===== config.mk =====
export PLATFORM = ihp-sg13g2
export DESIGN_NAME = trace_recorder
export DESIGN_NICKNAME = d
export VERILOG_FILES = /design/src/rtl/trace_recorder.sv
export SDC_FILE = /design/constraint.sdc
export NUM_CORES = 1
export LEC_CHECK = 0
export BUFFER_PORTS_ARGS = -buffer_cell sg13g2_buf_1
export CAP_MARGIN = 20
export CORE_AREA = 18 18 141 144
export DETAILED_ROUTE_END_ITERATION = 6
export DIE_AREA = 0 0 159 162
export PLACE_DENSITY = 0.79
export SYNTH_ARGS = -nofsm -noshare
export SYNTH_HDL_FRONTEND = slang
export SYNTH_SLANG_ARGS = --single-unit

===== constraint.sdc =====
create_clock -name clk -period 1.9 [get_ports clk]
set_input_delay 0.19 -clock clk [delete_from_list [all_inputs] [get_ports clk]]
set_output_delay 0.19 -clock clk [all_outputs]
set_load 0.01 [all_outputs]

===== src/rtl/trace_recorder.sv =====
// rtl/trace_recorder.sv - arm/trigger capture buffer with in-order valid/ready readout
module trace_recorder #(
  parameter int WIDTH = 3,
  parameter int DEPTH = 18,
  localparam int AW = $clog2(DEPTH + 1)
) (
  input  logic             clk,
  input  logic             rst,
  input  logic             clear,
  input  logic             arm,
  input  logic             trig,
  input  logic             stop,
  input  logic             sample_en,
  input  logic [WIDTH-1:0] din,
  input  logic             rd_start,
  input  logic             rd_ready,
  output logic             rd_valid,
  output logic [WIDTH-1:0] rd_data,
  output logic [AW-1:0]    count,
  output logic             done,
  output logic             busy,
  output logic             overflow
);

  typedef enum logic [2:0] {
    S_IDLE,
    S_ARMED,
    S_CAPTURE,
    S_DONE,
    S_READOUT
  } state_t;

  localparam logic [AW-1:0] DEPTH_W = AW'(DEPTH);

  state_t            state, next_state;
  logic [AW-1:0]     wr_ptr, rd_ptr;
  logic              we;
  logic [WIDTH-1:0]  mem [DEPTH];

  always_ff @(posedge clk or posedge rst) begin
    if (rst) state <= S_IDLE;
    else     state <= next_state;
  end

  always_comb begin
    next_state = state;
    we         = 1'b0;
    done       = 1'b0;
    busy       = 1'b0;
    case (state)
      S_IDLE: begin
        if (arm) next_state = S_ARMED;
      end
      S_ARMED: begin
        busy = 1'b1;
        if (trig) begin
          next_state = S_CAPTURE;
          we         = sample_en;
        end
      end
      S_CAPTURE: begin
        busy = 1'b1;
        we   = sample_en && (wr_ptr < DEPTH_W);
        if (stop || (we && count == DEPTH_W - 1'b1)) next_state = S_DONE;
      end
      S_DONE: begin
        done = 1'b1;
        if (rd_start) next_state = (count == '0) ? S_IDLE : S_READOUT;
      end
      S_READOUT: begin
        if (rd_valid && rd_ready && rd_ptr == count - 1'b1) next_state = S_IDLE;
      end
      default: next_state = S_IDLE;
    endcase
    if (clear) begin
      next_state = S_IDLE;
      we         = 1'b0;
    end
  end

  // Buffer has no reset; its contents only matter up to count.
  always_ff @(posedge clk) begin
    if (we) mem[wr_ptr] <= din;
  end

  always_ff @(posedge clk or posedge rst) begin
    if (rst) begin
      count    <= '0;
      wr_ptr   <= '0;
      rd_ptr   <= '0;
      rd_valid <= 1'b0;
      rd_data  <= '0;
      overflow <= 1'b0;
    end else if (clear) begin
      count    <= '0;
      wr_ptr   <= '0;
      rd_ptr   <= '0;
      rd_valid <= 1'b0;
      rd_data  <= '0;
      overflow <= 1'b0;
    end else begin
      case (state)
        S_IDLE: begin
          if (arm) begin
            count    <= '0;
            wr_ptr   <= '0;
            overflow <= 1'b0;
          end
        end
        S_ARMED, S_CAPTURE: begin
          if (we) begin
            wr_ptr <= wr_ptr + 1'b1;
            count  <= count + 1'b1;
          end
        end
        S_DONE: begin
          if (sample_en && count == DEPTH_W) overflow <= 1'b1;
          if (rd_start) begin
            rd_ptr   <= '0;
            rd_valid <= 1'b0;
          end
        end
        S_READOUT: begin
          // First cycle primes the output register; later handshakes prefetch the next word.
          if (!rd_valid) begin
            rd_data  <= mem[rd_ptr];
            rd_valid <= 1'b1;
          end else if (rd_ready) begin
            if (rd_ptr == count - 1'b1) begin
              rd_valid <= 1'b0;
            end else begin
              rd_ptr  <= rd_ptr + 1'b1;
              rd_data <= mem[rd_ptr + 1'b1];
            end
          end
        end
        default: ;
      endcase
    end
  end

endmodule


# Yosys cells after proc, flatten, opt, wreduce, memory -nomap -nowiden
# Memories as Yosys holds them, arrays and structs flattened.
# Index checks and enable logic that the tools add are counted.
# totals
n_memories	1
word_cells	94
ramBits	54
inputBits	12
out_inout_bits	12
regBits	23
# memory_table
memory	words	width	rd	rd_clocked_by_memory_dff	write_ports	line_no	source
mem	18	3	2	0	1	38	logic [WIDTH-1:0] mem [DEPTH];
# op_classes
add_sub_neg	4
n_reduce_logical	19
mux	43
n_lt_le_gt_ge	1
eq_ne	19
# ops
operator	count
5-bit 2-to-1 mux	10
3-bit 2-to-1 mux	12
3-bit != test, second input constant	11
5-bit one-hot mux with 2 select lines	3
5-bit by 1-bit adder with 5-bit output, second input constant	3
3-bit one-hot mux with 5 select lines	1
1-bit 2-to-1 mux	14
5-bit equality test, second input constant	2
5-bit AND reduction	2
3-bit AND reduction	3
3-bit nonzero test	3
3-bit by 2-bit equality test with 1-bit output, second input constant	2
1-bit one-hot mux with 2 select lines	3
5-bit equality test	1
1-bit logical AND	5
5-bit logical NOT	1
5-bit less-than comparator, second input constant	1
5-bit by 1-bit subtractor with 5-bit output, second input constant	1
3-bit by 1-bit equality test with 1-bit output, second input constant	1
3-bit equality test, second input constant	1
3-bit logical NOT	1
3-bit by 1-bit != test with 1-bit output, second input constant	1
2-bit AND reduction	1
2-bit nonzero test	1
2 further kinds	2

# Longest topological paths before layout
# Gate-level depths: netlist (run 1).
# depth
ltp_word	7
depth_mapped	9
mapped_depth_nobuf	6

# Worst setup path after synthesis (run 1)
# OpenSTA, ideal clock, no wires.
# synth_timing
kind	register to register
start	register count[3]
end	register state[1]
period_less_slack_ns	1.463
stages_incl_launch_ff	8
setup_time_ns	0.122
t_arrival_ns	1.341
required_ns	1.778
path_buffers	1
setup_slack_ns	0.437
cell_sequence	dfrbpq_1 buf_16 xnor2_1 mux2_1 o21ai_1 nand4_1 a221oi_1 mux2_1
# synth_between
elab_chain_len	5
elab_cells_between_ends	9
cone_classes	add/sub (1); eq/ne (4); reduce/logical (4)
# synth_rtl
item	line_no	source
from (decl)	19	output logic [AW-1:0] count,
from (signal assigned)	113	count <= count + 1'b1;
5-bit by 1-bit subtractor with 5-bit output / 5-bit equality test (equally long branches)	71, 64	
5-bit equality test / 1-bit logical AND (equally long branches)	71, 64	
1-bit logical AND / 1-bit logical OR (equally long branches)	71, 64	
3-bit != test (no line)	n/a	
5-bit AND reduction (no line) *	n/a	
to (signal assigned)	42	else state <= next_state;
to (decl)	35	state_t state, next_state;
# Mark *: on every way between the ends. The rest lies on a longest branch, timed or not.
# A chain may end at the register's enable or synchronous reset.

# Final worst setup path (run 1)
# layout_timing
start	register rd_ptr[1]
end	register rd_data[1]
# layout_between
elab_chain_len	7
elab_cells_between_ends	10
cone_classes	add/sub (1); eq/ne (2); mux (5); reduce/logical (1); memory (1)
# layout_rtl
item	line_no	source
from (decl)	36	logic [AW-1:0] wr_ptr, rd_ptr;
from (signal assigned)	132	rd_ptr <= rd_ptr + 1'b1;
5-bit by 1-bit adder with 5-bit output	133	rd_data <= mem[rd_ptr + 1'b1];
memory read 18 x 3 bit	n/a	
3-bit 2-to-1 mux	129	if (rd_ptr == count - 1'b1) begin
3-bit 2-to-1 mux	128	end else if (rd_ready) begin
3-bit 2-to-1 mux	125	if (!rd_valid) begin
3-bit 2-to-1 mux	102	case (state)
3-bit 2-to-1 mux	94	end else if (clear) begin
to (signal assigned)	126	rd_data <= mem[rd_ptr];
to (signal assigned)	133	
to (decl)	18	output logic [WIDTH-1:0] rd_data,
# Parallel ways exist; a longest one is shown, timed or not. The select of a mux whose other input is x is not followed.

==> reports/metrics.cfg, run 1 <==
[sta]
finalSetupViolations=0
max_slew_margin_pct=86.64
worst_hold_slack_ps=97.89
finalCritPeriodShare_pct=85.95
fmax_ghz=0.6123
rsz0062_at_grt=no
final_hold_viol_count=0
drv_fanout=1
fin_setup_tns_ps=0
tightest_slew_ps=335.0
clock_skew_ps=4.725
period_needed_ps=1633
slew_viol_final=0

[clock_tree]
clock-sinks=77
cts_tree=built
ctsResizeCount=0
root_buffer=buf_4
clock_latency_ps=330
cts_hold_buf=0
htree_levels=4
clk_path_buf_depth=2
postCtsSetupRepairBufs=0
cts.clk_slew.worst_paths_ps=30
numCtsBuffers=17

[global_route]
antenna_found_initial=0
grt_start_max_net_pins=17
grt_usage_pct=8.765
overflow=0
grt_pass1_vias=3973
grt_pass1_wl_um=25940

[drt]
routed_wl_um=16300
wire_per_inst_um=27.11
viasPerCell=6.642
wl_metal3_um=7086
wl_metal2_um=8092
drcViolationCount=0
wl_metal4_um=1047
drtIter0Drc=223
drtAntennaViolNets=0
drtPass1Iterations=4
vias=3992

[layout]
final_util_pct=64.27
final_cell_mix=86 x mux2_1, 77 x dfrbpq_1, 75 x buf_1
n_fill_cell=739
insertedDiodeCount=0
areaGrowthSynthToFinish_pct=10.75
final_common_cell=mux2_1
drive_gt1_share_pct=6.156
layout.nets=612
stdcell_area_sq_mm=0.009812

[min_path]
worstHoldStart=din[0]
holdCritPathClass=in2reg

[placement]
dp_hpwl_um=12720
port_buffers=23
place_area_sq_mm=0.009404
gp_congestion=0.5044

[floorplan]
n_tap_cell=0
io_pins=24
rows=33
core_sq_mm=0.01527
fp.dieArea_sq_mm=0.02576
start_util_pct=58.03
die_w_um=159
die_h_um=162

[synth]
yosysWarnings=1
synth-main-ff-cell=dfrbpq_1
synth_seq_area_share_pct=42.58
synthCells=491
synth_cell_types=34
netlist_area_sq_mm=0.008860
ys_ff_latch=77
avgSynthCellArea_sq_um=18.04

[outcome]
failed_checks=fanout limit
run_status=complete, but fails checks

[critical_path]
worst_ep_arrival_time_ps=1850
start_kind=register
end_kind=register
r2r_start=rd_ptr[1]$_DFFE_PP0P_
crit_path_start=rd_ptr[1]$_DFFE_PP0P_
required_ps=2120
critPathKind=reg2reg
worstPathMaxFanout=8

[power_and_ir_drop]
p_total_mw=3.967
ir_drop_v=0.003958
p_leak_nw=394.3
power_density_mw_per_mm2=404.3

[run]
cap_violations=0

-- area by class of cell --
| cell class | count | area, sq um | area share (%) |
|---|---|---|---|
| tie | 54 | 391.9 | 3.994 |
| clock buffer | 17 | 391.9 | 3.994 |
| sequential | 77 | 3772 | 38.44 |
| inverter | 18 | 103.4 | 1.054 |
| timing repair buffer | 78 | 577.0 | 5.880 |
| clock inverter | 3 | 16.33 | 0.1664 |
| multi-input combinational | 354 | 4560 | 46.47 |
-- path summary, 6_finish.rpt --
path                                           to  slack [ps]  cells after the start
max                        rd_data[1]$_DFFE_PP0P_         270                      8
min                           mem[5][0]$_DFFE_PP_         100                      2
max reg2reg                rd_data[1]$_DFFE_PP0P_         270                      8
min reg2reg                rd_data[0]$_DFFE_PP0P_         320                      1
max in group asynchronous   wr_ptr[4]$_DFFE_PP0P_        1280                      4
min in group asynchronous    overflow$_DFFE_PP0P_         170                      2
-- metal layers --
metal   GRT usage [%]  share of wire, %
Metal5              0              0.42
Metal4         0.2326               6.4
Metal3          13.44                43
Metal2          22.62                50
-- sequential cells by signal (all words and copies together), names as in the netlist --
signal    flops
count         5
wr_ptr        5
mem          54
overflow      1
state         3
rd_data       3
rd_valid      1
rd_ptr        5
-- cell usage after synthesis, types with 13 or more instances --
master / n / share of area (%)
nor3_1: 23 / 2.4
nand2b_1: 13 / 1.3
inv_1: 17 / 1.0
a21oi_1: 23 / 2.4
a21o_1: 15 / 2.2
o21ai_1: 36 / 3.7
nor2b_1: 16 / 1.6
buf_1: 21 / 1.7
dfrbpq_1: 77 / 43
nor2_1: 21 / 1.7
nand2_1: 23 / 1.9
mux2_1: 86 / 18
-- kinds of logic (layout without fill, tap and decap cells) --
kind of cell | count (synthesis) | after routing | synth area share, %
AND/OR/NAND/NOR | 169 | 169 | 19.29
buffers and inverters | 59 | 116 | 5.878
XOR/XNOR | 6 | 6 | 0.9830
AO/OA/AOI/OAI | 84 | 84 | 9.706
flip-flops | 77 | 77 | 42.58
multiplexers | 95 | 95 | 21.48
other | 1 | 54 | 0.08192
-- where the power goes --
group          switching [mW]  internal, mW
combinational           0.251         0.227
clock                   0.421         0.639
sequential             0.0724          2.35
total                   0.745          3.22
-- metrics by stage --
stage / std cells / setup slack, ps
after floorplan: 544 / 437.3
after global placement: 581 / 303.9
after detailed placement: 581 / 286.3
after CTS: 601 / 277.5
after global routing: 601 / 168.0
final: 601 / 266.9
-- critical path, stage by stage (launching register included) --
cell and delay [ps]:
dfrbpq_1 260, buf_2 170, buf_1 220, mux2_1 240
mux4_1 190, nor3_1 120, nor3_1 80, a21o_1 120
mux2_1 110
Note: power is estimated with default switching activity, not from simulation.
==> run 2: changes to the inputs <==
--- a/config.mk
+++ b/config.mk
@@ -5,12 +5,13 @@
 export SDC_FILE = /design/constraint.sdc
 export NUM_CORES = 1
 export LEC_CHECK = 0
-export BUFFER_PORTS_ARGS = -buffer_cell sg13g2_buf_1
+export BUFFER_PORTS_ARGS = -buffer_cell sg13g2_buf_2
 export CAP_MARGIN = 20
 export CORE_AREA = 18 18 141 144
 export DETAILED_ROUTE_END_ITERATION = 6
 export DIE_AREA = 0 0 159 162
 export PLACE_DENSITY = 0.79
+export SLEW_MARGIN = 10
 export SYNTH_ARGS = -nofsm -noshare
 export SYNTH_HDL_FRONTEND = slang
 export SYNTH_SLANG_ARGS = --single-unit
==> run 2 against run 1 <==
  * The flow still finishes with violations (fanout limit)
  * Sequential power barely moved
  * Register-to-register slack about the same
  * First-iteration DRC count is 7.6% lower
  * Clock skew about the same
  * Utilization increased by 0.12 points
  * Count of clock-buffer cells in the layout is the same
  * Largest power group unchanged
==> reports/metrics.cfg, run 2 (same netlist as run 1, synthesis figures left out) <==
[global_route]
grt_pass1_wl_um=26740  ; was 25940 um
grt_usage_pct=9.068  ; was 8.765%
antenna_found_initial=0  ; unchanged
overflow=0  ; unchanged
grt_start_max_net_pins=17  ; unchanged
grt_pass1_vias=4063  ; was 3973

[critical_path]
end_kind=register  ; unchanged
regToRegEndpoint=rd_data[1]$_DFFE_PP0P_  ; unchanged
critPathKind=reg2reg  ; unchanged
reg2regPathDepth=7  ; was 8
crit_path_start=rd_ptr[1]$_DFFE_PP0P_  ; unchanged
worstPathMaxFanout=8  ; unchanged
worst_ep_arrival_time_ps=1850  ; about the same
start_kind=register  ; unchanged
r2r_slack_ps=260  ; was 270 ps
r2r_start=rd_ptr[1]$_DFFE_PP0P_  ; unchanged
required_ps=2120  ; about the same

[drt]
wire_per_inst_um=27.63  ; was 27.11 um
vias=3909  ; was 3992
routed_wl_um=16520  ; was 16300 um
drtPass1Iterations=4  ; unchanged
maxUsedRoutingLayer=Metal5  ; unchanged
drtIter0Drc=206  ; was 223
viasPerCell=6.537  ; was 6.642
wl_metal2_um=8667  ; was 8092 um
wl_metal4_um=595  ; was 1047 um
wl_metal3_um=7238  ; was 7086 um
drtAntennaViolNets=0  ; unchanged
drcViolationCount=0  ; unchanged

[clock_tree]
numCtsBuffers=17  ; unchanged
cts_hold_buf=0  ; unchanged
postCtsSetupRepairBufs=0  ; unchanged
cts_tree=built  ; unchanged
ctsResizeCount=0  ; unchanged
clock-sinks=77  ; unchanged
clk_path_buf_depth=2  ; unchanged
cts.clk_slew.worst_paths_ps=30  ; about the same
htree_levels=4  ; unchanged
root_buffer=buf_4  ; unchanged
clock_latency_ps=330  ; about the same

[sta]
rsz0062_at_grt=no  ; unchanged
max_slew_margin_pct=85.94  ; was 86.64%
finalSetupViolations=0  ; unchanged
tightest_slew_ps=352.6  ; was 335.0 ps
clock_skew_ps=4.453  ; was 4.725 ps
finalCritPeriodShare_pct=86.06  ; was 85.95%
drv_fanout=1  ; unchanged
period_needed_ps=1635  ; was 1633 ps
slew_viol_final=0  ; unchanged
final_hold_viol_count=0  ; unchanged
fmax_ghz=0.6115  ; was 0.6123 GHz
fin_setup_tns_ps=0  ; unchanged

[layout]
insertedDiodeCount=0  ; unchanged
stdcell_area_sq_mm=0.009830  ; was 0.009812 sq mm
final_cell_mix=86 x mux2_1, 77 x dfrbpq_1, 54 x tiehi  ; was 86 x mux2_1, 77 x dfrbpq_1, 75 x buf_1
final_common_cell=mux2_1  ; unchanged
largest_reg_flops=54  ; unchanged
layout.nets=609  ; was 612
drive_gt1_share_pct=10.37  ; was 6.156%
regMostFlops=mem  ; unchanged
areaGrowthSynthToFinish_pct=10.96  ; was 10.75%

[outcome]
run_status=complete, but fails checks  ; unchanged
failed_checks=fanout limit  ; unchanged

[floorplan]
die_w_um=159  ; unchanged
io_pins=24  ; unchanged
core_sq_mm=0.01527  ; unchanged
n_tap_cell=0  ; unchanged
start_util_pct=58.03  ; unchanged
die_h_um=162  ; unchanged
fp.dieArea_sq_mm=0.02576  ; unchanged
rows=33  ; unchanged

[power_and_ir_drop]
clkPwrFrac_pct=26.5  ; was 26.7%
power_switching_mw=0.7494  ; was 0.7453 mW
p_total_mw=3.980  ; was 3.967 mW
intPower_mw=3.230  ; was 3.221 mW
ir_drop_v=0.004665  ; was 0.003958 V
p_seq_share_pct=61.0  ; was 61.2%
p_leak_nw=392.6  ; was 394.3 nW
switching_share_pct=18.83  ; was 18.79%
power_density_mw_per_mm2=404.9  ; was 404.3 mW/mm^2
comb_power_share_pct=12.5  ; was 12.1%

[placement]
dp_hpwl_um=12940  ; was 12720 um
place_area_sq_mm=0.009422  ; was 0.009404 sq mm
gp_congestion=0.5096  ; was 0.5044
port_buffers=23  ; unchanged

[min_path]
holdCritPathClass=in2async  ; was in2reg

[run]
cap_violations=0  ; unchanged

[run 2: final cells by class]
cell class | instances | area, sq um
Fill cell | 753 | 5438
Multi-Input combinational cell | 354 | 4560
Sequential cell | 77 | 3772
Timing Repair Buffer | 75 | 595.1
Tie cell | 54 | 391.9
Clock buffer | 17 | 391.9
Inverter | 18 | 103.4
Clock inverter | 3 | 16.33
[run 2: power by group through the flow]
stage	sequential [mW]	clock, mW	combinational, mW
floorplan	2.42	0	0.367
global placement	2.44	0	0.477
detailed placement	2.45	0	0.490
CTS	2.43	1.08	0.493
global route	2.44	1.14	0.547
finish	2.43	1.06	0.497
[run 2: worst max-delay path by stage]
stage | to | slack, ps | depth (start not counted)
floorplan | state[1]$_DFFE_PP0P_ | 440 | 7
global placement | rd_data[1]$_DFFE_PP0P_ | 310 | 7
detailed placement | mem[17][2]$_DFFE_PP_ | 270 | 8
CTS | mem[17][2]$_DFFE_PP_ | 260 | 8
global route | rd_data[2]$_DFFE_PP0P_ | 130 | 8
finish | rd_data[1]$_DFFE_PP0P_ | 260 | 7
[run 2: metal layers]
layer,vias to the layer above,track usage [%]
Metal3,111,13.88
Metal4,2,0.2326
Metal5,-,0
Metal2,1806,23.44
Metal1,1990,-
[run 2: critical path: stages, from the launching register on]
cell,delay (ps)
dfrbpq_1,320
buf_1,300
nand2_1,220
buf_1,150
o21ai_1,110
nand4_1,160
a21o_1,150
mux2_1,110
[run 2: per-stage QoR]
step | hold WS (ps) | cells | utilization [%] | setup slack (ps)
2_1_floorplan | 296.8 | 544 | - | 437.3
3_3_place_gp | 308.4 | 578 | 61.71 | 308.4
3_5_place_dp | 311.6 | 578 | 61.71 | 274.3
4_1_cts | 42.64 | 598 | 64.39 | 264.6
5_1_grt | 29.70 | 598 | 64.39 | 131.6
6_report | 59.71 | 598 | 64.39 | 264.8
==> run 3: changes to the inputs <==
--- a/config.mk
+++ b/config.mk
@@ -11,6 +11,7 @@
 export DETAILED_ROUTE_END_ITERATION = 6
 export DIE_AREA = 0 0 159 162
 export PLACE_DENSITY = 0.79
+export RECOVER_POWER = 50
 export SLEW_MARGIN = 10
 export SYNTH_ARGS = -nofsm -noshare
 export SYNTH_HDL_FRONTEND = slang
==> run 3 against run 2 <==
  * The run still ends with fanout limit unresolved
  * Cell count unchanged
  * Die area unchanged
  * Cell area down 0.39%
  * Global-route usage is the same
  * Wire length shrank 0.11%
  * Worst setup slack worse by 52 ps
==> reports/metrics.cfg, run 3 (same netlist as run 1, synthesis figures left out) <==
[critical_path]
cpMaxStageDelayCell=nor4_2  ; was dfrbpq_1
cp_num_buf_inv=2  ; unchanged
worst_ep_arrival_time_ps=1900  ; was 1850 ps
end_kind=register  ; unchanged
crit_chain=nor2_1, nand2_1, o21ai_1, nand3_1, buf_1, buf_2, nor4_2, mux2_1  ; was buf_1, nand2_1, buf_1, o21ai_1, nand4_1, a21o_1, mux2_1
slowest_delay_ps=270  ; was 320 ps
critical-path-top-delay-family=simple AND/OR/NAND/NOR gates  ; was buffers and inverters
required_ps=2120  ; about the same
start_kind=register  ; unchanged
worstPathMaxFanout=7  ; was 8
critPathKind=reg2reg  ; unchanged

[floorplan]
die_h_um=162  ; unchanged
core_sq_mm=0.01527  ; unchanged
fp.dieArea_sq_mm=0.02576  ; unchanged
start_util_pct=58.03  ; unchanged
rows=33  ; unchanged
io_pins=24  ; unchanged
die_w_um=159  ; unchanged
n_tap_cell=0  ; unchanged

[drt]
drtAntennaViolNets=0  ; unchanged
viasPerCell=6.602  ; was 6.537
routed_wl_um=16510  ; was 16520 um
drcViolationCount=0  ; unchanged
drtPass1Iterations=4  ; unchanged
wire_per_inst_um=27.60  ; was 27.63 um
vias=3948  ; was 3909
drtIter0Drc=248  ; was 206

[sta]
rsz0062_at_grt=no  ; unchanged
clock_skew_ps=4.394  ; was 4.453 ps
fmax_ghz=0.5927  ; was 0.6115 GHz
slew_viol_final=0  ; unchanged
drv_fanout=1  ; unchanged
finalCritPeriodShare_pct=88.80  ; was 86.06%
fin_setup_tns_ps=0  ; unchanged
max_slew_margin_pct=85.94  ; about the same
period_needed_ps=1687  ; was 1635 ps
tightest_slew_ps=352.5  ; was 352.6 ps
finalSetupViolations=0  ; unchanged
final_hold_viol_count=0  ; unchanged

[clock_tree]
clk_path_buf_depth=2  ; unchanged
htree_levels=4  ; unchanged
ctsResizeCount=0  ; unchanged
clock-sinks=77  ; unchanged
root_buffer=buf_4  ; unchanged
numCtsBuffers=17  ; unchanged
cts_hold_buf=0  ; unchanged
postCtsSetupRepairBufs=0  ; unchanged
clock_latency_ps=330  ; about the same
cts.clk_slew.worst_paths_ps=30  ; about the same
cts_tree=built  ; unchanged

[layout]
seq_area_sq_mm=0.003772  ; unchanged
n_fill_cell=766  ; was 753
largest_reg_flops=54  ; unchanged
layout.nets=609  ; unchanged
fin_cells=598  ; unchanged
multiInputGateArea_sq_mm=0.004545  ; was 0.004560 sq mm
final_cell_mix=86 x mux2_1, 77 x dfrbpq_1, 60 x buf_1  ; was 86 x mux2_1, 77 x dfrbpq_1, 54 x tiehi
areaGrowthSynthToFinish_pct=10.53  ; was 10.96%
drive_gt1_share_pct=7.860  ; was 10.37%
regMostFlops=mem  ; unchanged
insertedDiodeCount=0  ; unchanged
stdcell_area_sq_mm=0.009792  ; was 0.009830 sq mm
final_common_cell=mux2_1  ; unchanged

[global_route]
grt_pass1_wl_um=26740  ; unchanged
grt_start_max_net_pins=17  ; unchanged
overflow=0  ; unchanged
grt_usage_pct=9.068  ; unchanged
grt_pass1_vias=4063  ; unchanged
antenna_found_initial=0  ; unchanged

[power_and_ir_drop]
p_leak_nw=392.5  ; was 392.6 nW
ir_drop_v=0.004645  ; was 0.004665 V
power_density_mw_per_mm2=405.0  ; was 404.9 mW/mm^2
p_total_mw=3.966  ; was 3.980 mW

[placement]
place_area_sq_mm=0.009422  ; unchanged
dp_cells=578  ; unchanged
dp_hpwl_um=12940  ; unchanged
gp_congestion=0.5096  ; unchanged
port_buffers=23  ; unchanged

[outcome]
failed_checks=fanout limit  ; unchanged
run_status=complete, but fails checks  ; unchanged

[min_path]
holdCritPathClass=in2async  ; unchanged

[run]
cap_violations=0  ; unchanged

-- run 3: changes by cell type in the layout (fill, tap and decap cells not counted) --
cell,before,now
buf_1,47,60
buf_2,28,15
nor3_1,23,25
nor3_2,7,5
-- run 3: through the flow --
step	utilization, %	hold slack, ps	setup slack [ps]
detailed placement	61.71	311.6	274.3
CTS	64.39	42.64	264.6
global route	64.14	29.70	84.53
global placement	61.71	308.4	308.4
finish	64.14	62.95	212.9
floorplan	-	296.8	437.3
-- run 3: worst reg2reg max path, stage delays in order (launching register included) --
cell and delay [ps]:
dfrbpq_1 220, nor2_1 120, nand2_1 90, o21ai_1 170
nand3_1 120, buf_1 190, buf_2 170, nor4_2 270
mux2_1 220
-- run 3: final timing paths --
| kind | end | start | slack (ps) | depth (start not counted) |
|---|---|---|---|---|
| setup / recovery | mem[17][2]$_DFFE_PP_ | state[2]$_DFFE_PP0P_ | 210 | 8 |
| hold / removal | overflow$_DFFE_PP0P_ | rst | 60 | 2 |
| setup reg to reg | mem[17][2]$_DFFE_PP_ | state[2]$_DFFE_PP0P_ | 210 | 8 |
| hold reg to reg | rd_data[0]$_DFFE_PP0P_ | rd_data[0]$_DFFE_PP0P_ | 310 | 1 |
| max in group asynchronous | rd_data[1]$_DFFE_PP0P_ | rst | 1270 | 4 |
| min in group clk | mem[7][1]$_DFFE_PP_ | din[1] | 70 | 2 |
-- run 3: power by group --
part           switching (mW)  internal [mW]
clock network           0.413          0.638
registers              0.0733           2.35
logic                   0.257          0.228
-- run 3: layout make-up --
type                            instances  share of cell area [%]
Multi-Input combinational cell        354                   46.41
Sequential cell                        77                   38.52
Timing Repair Buffer                   75                   5.837
Tie cell                               54                   4.002
Clock buffer                           17                   4.002
Inverter                               18                   1.056
Clock inverter                          3                  0.1668
-- run 3: per-layer routing --
| layer | global-route usage [%] | wire length (um) |
|---|---|---|
| Metal2 | 23.44 | 8465 |
| Metal3 | 13.88 | 7152 |
| Metal4 | 0.2326 | 872 |
| Metal5 | 0 | 16 |
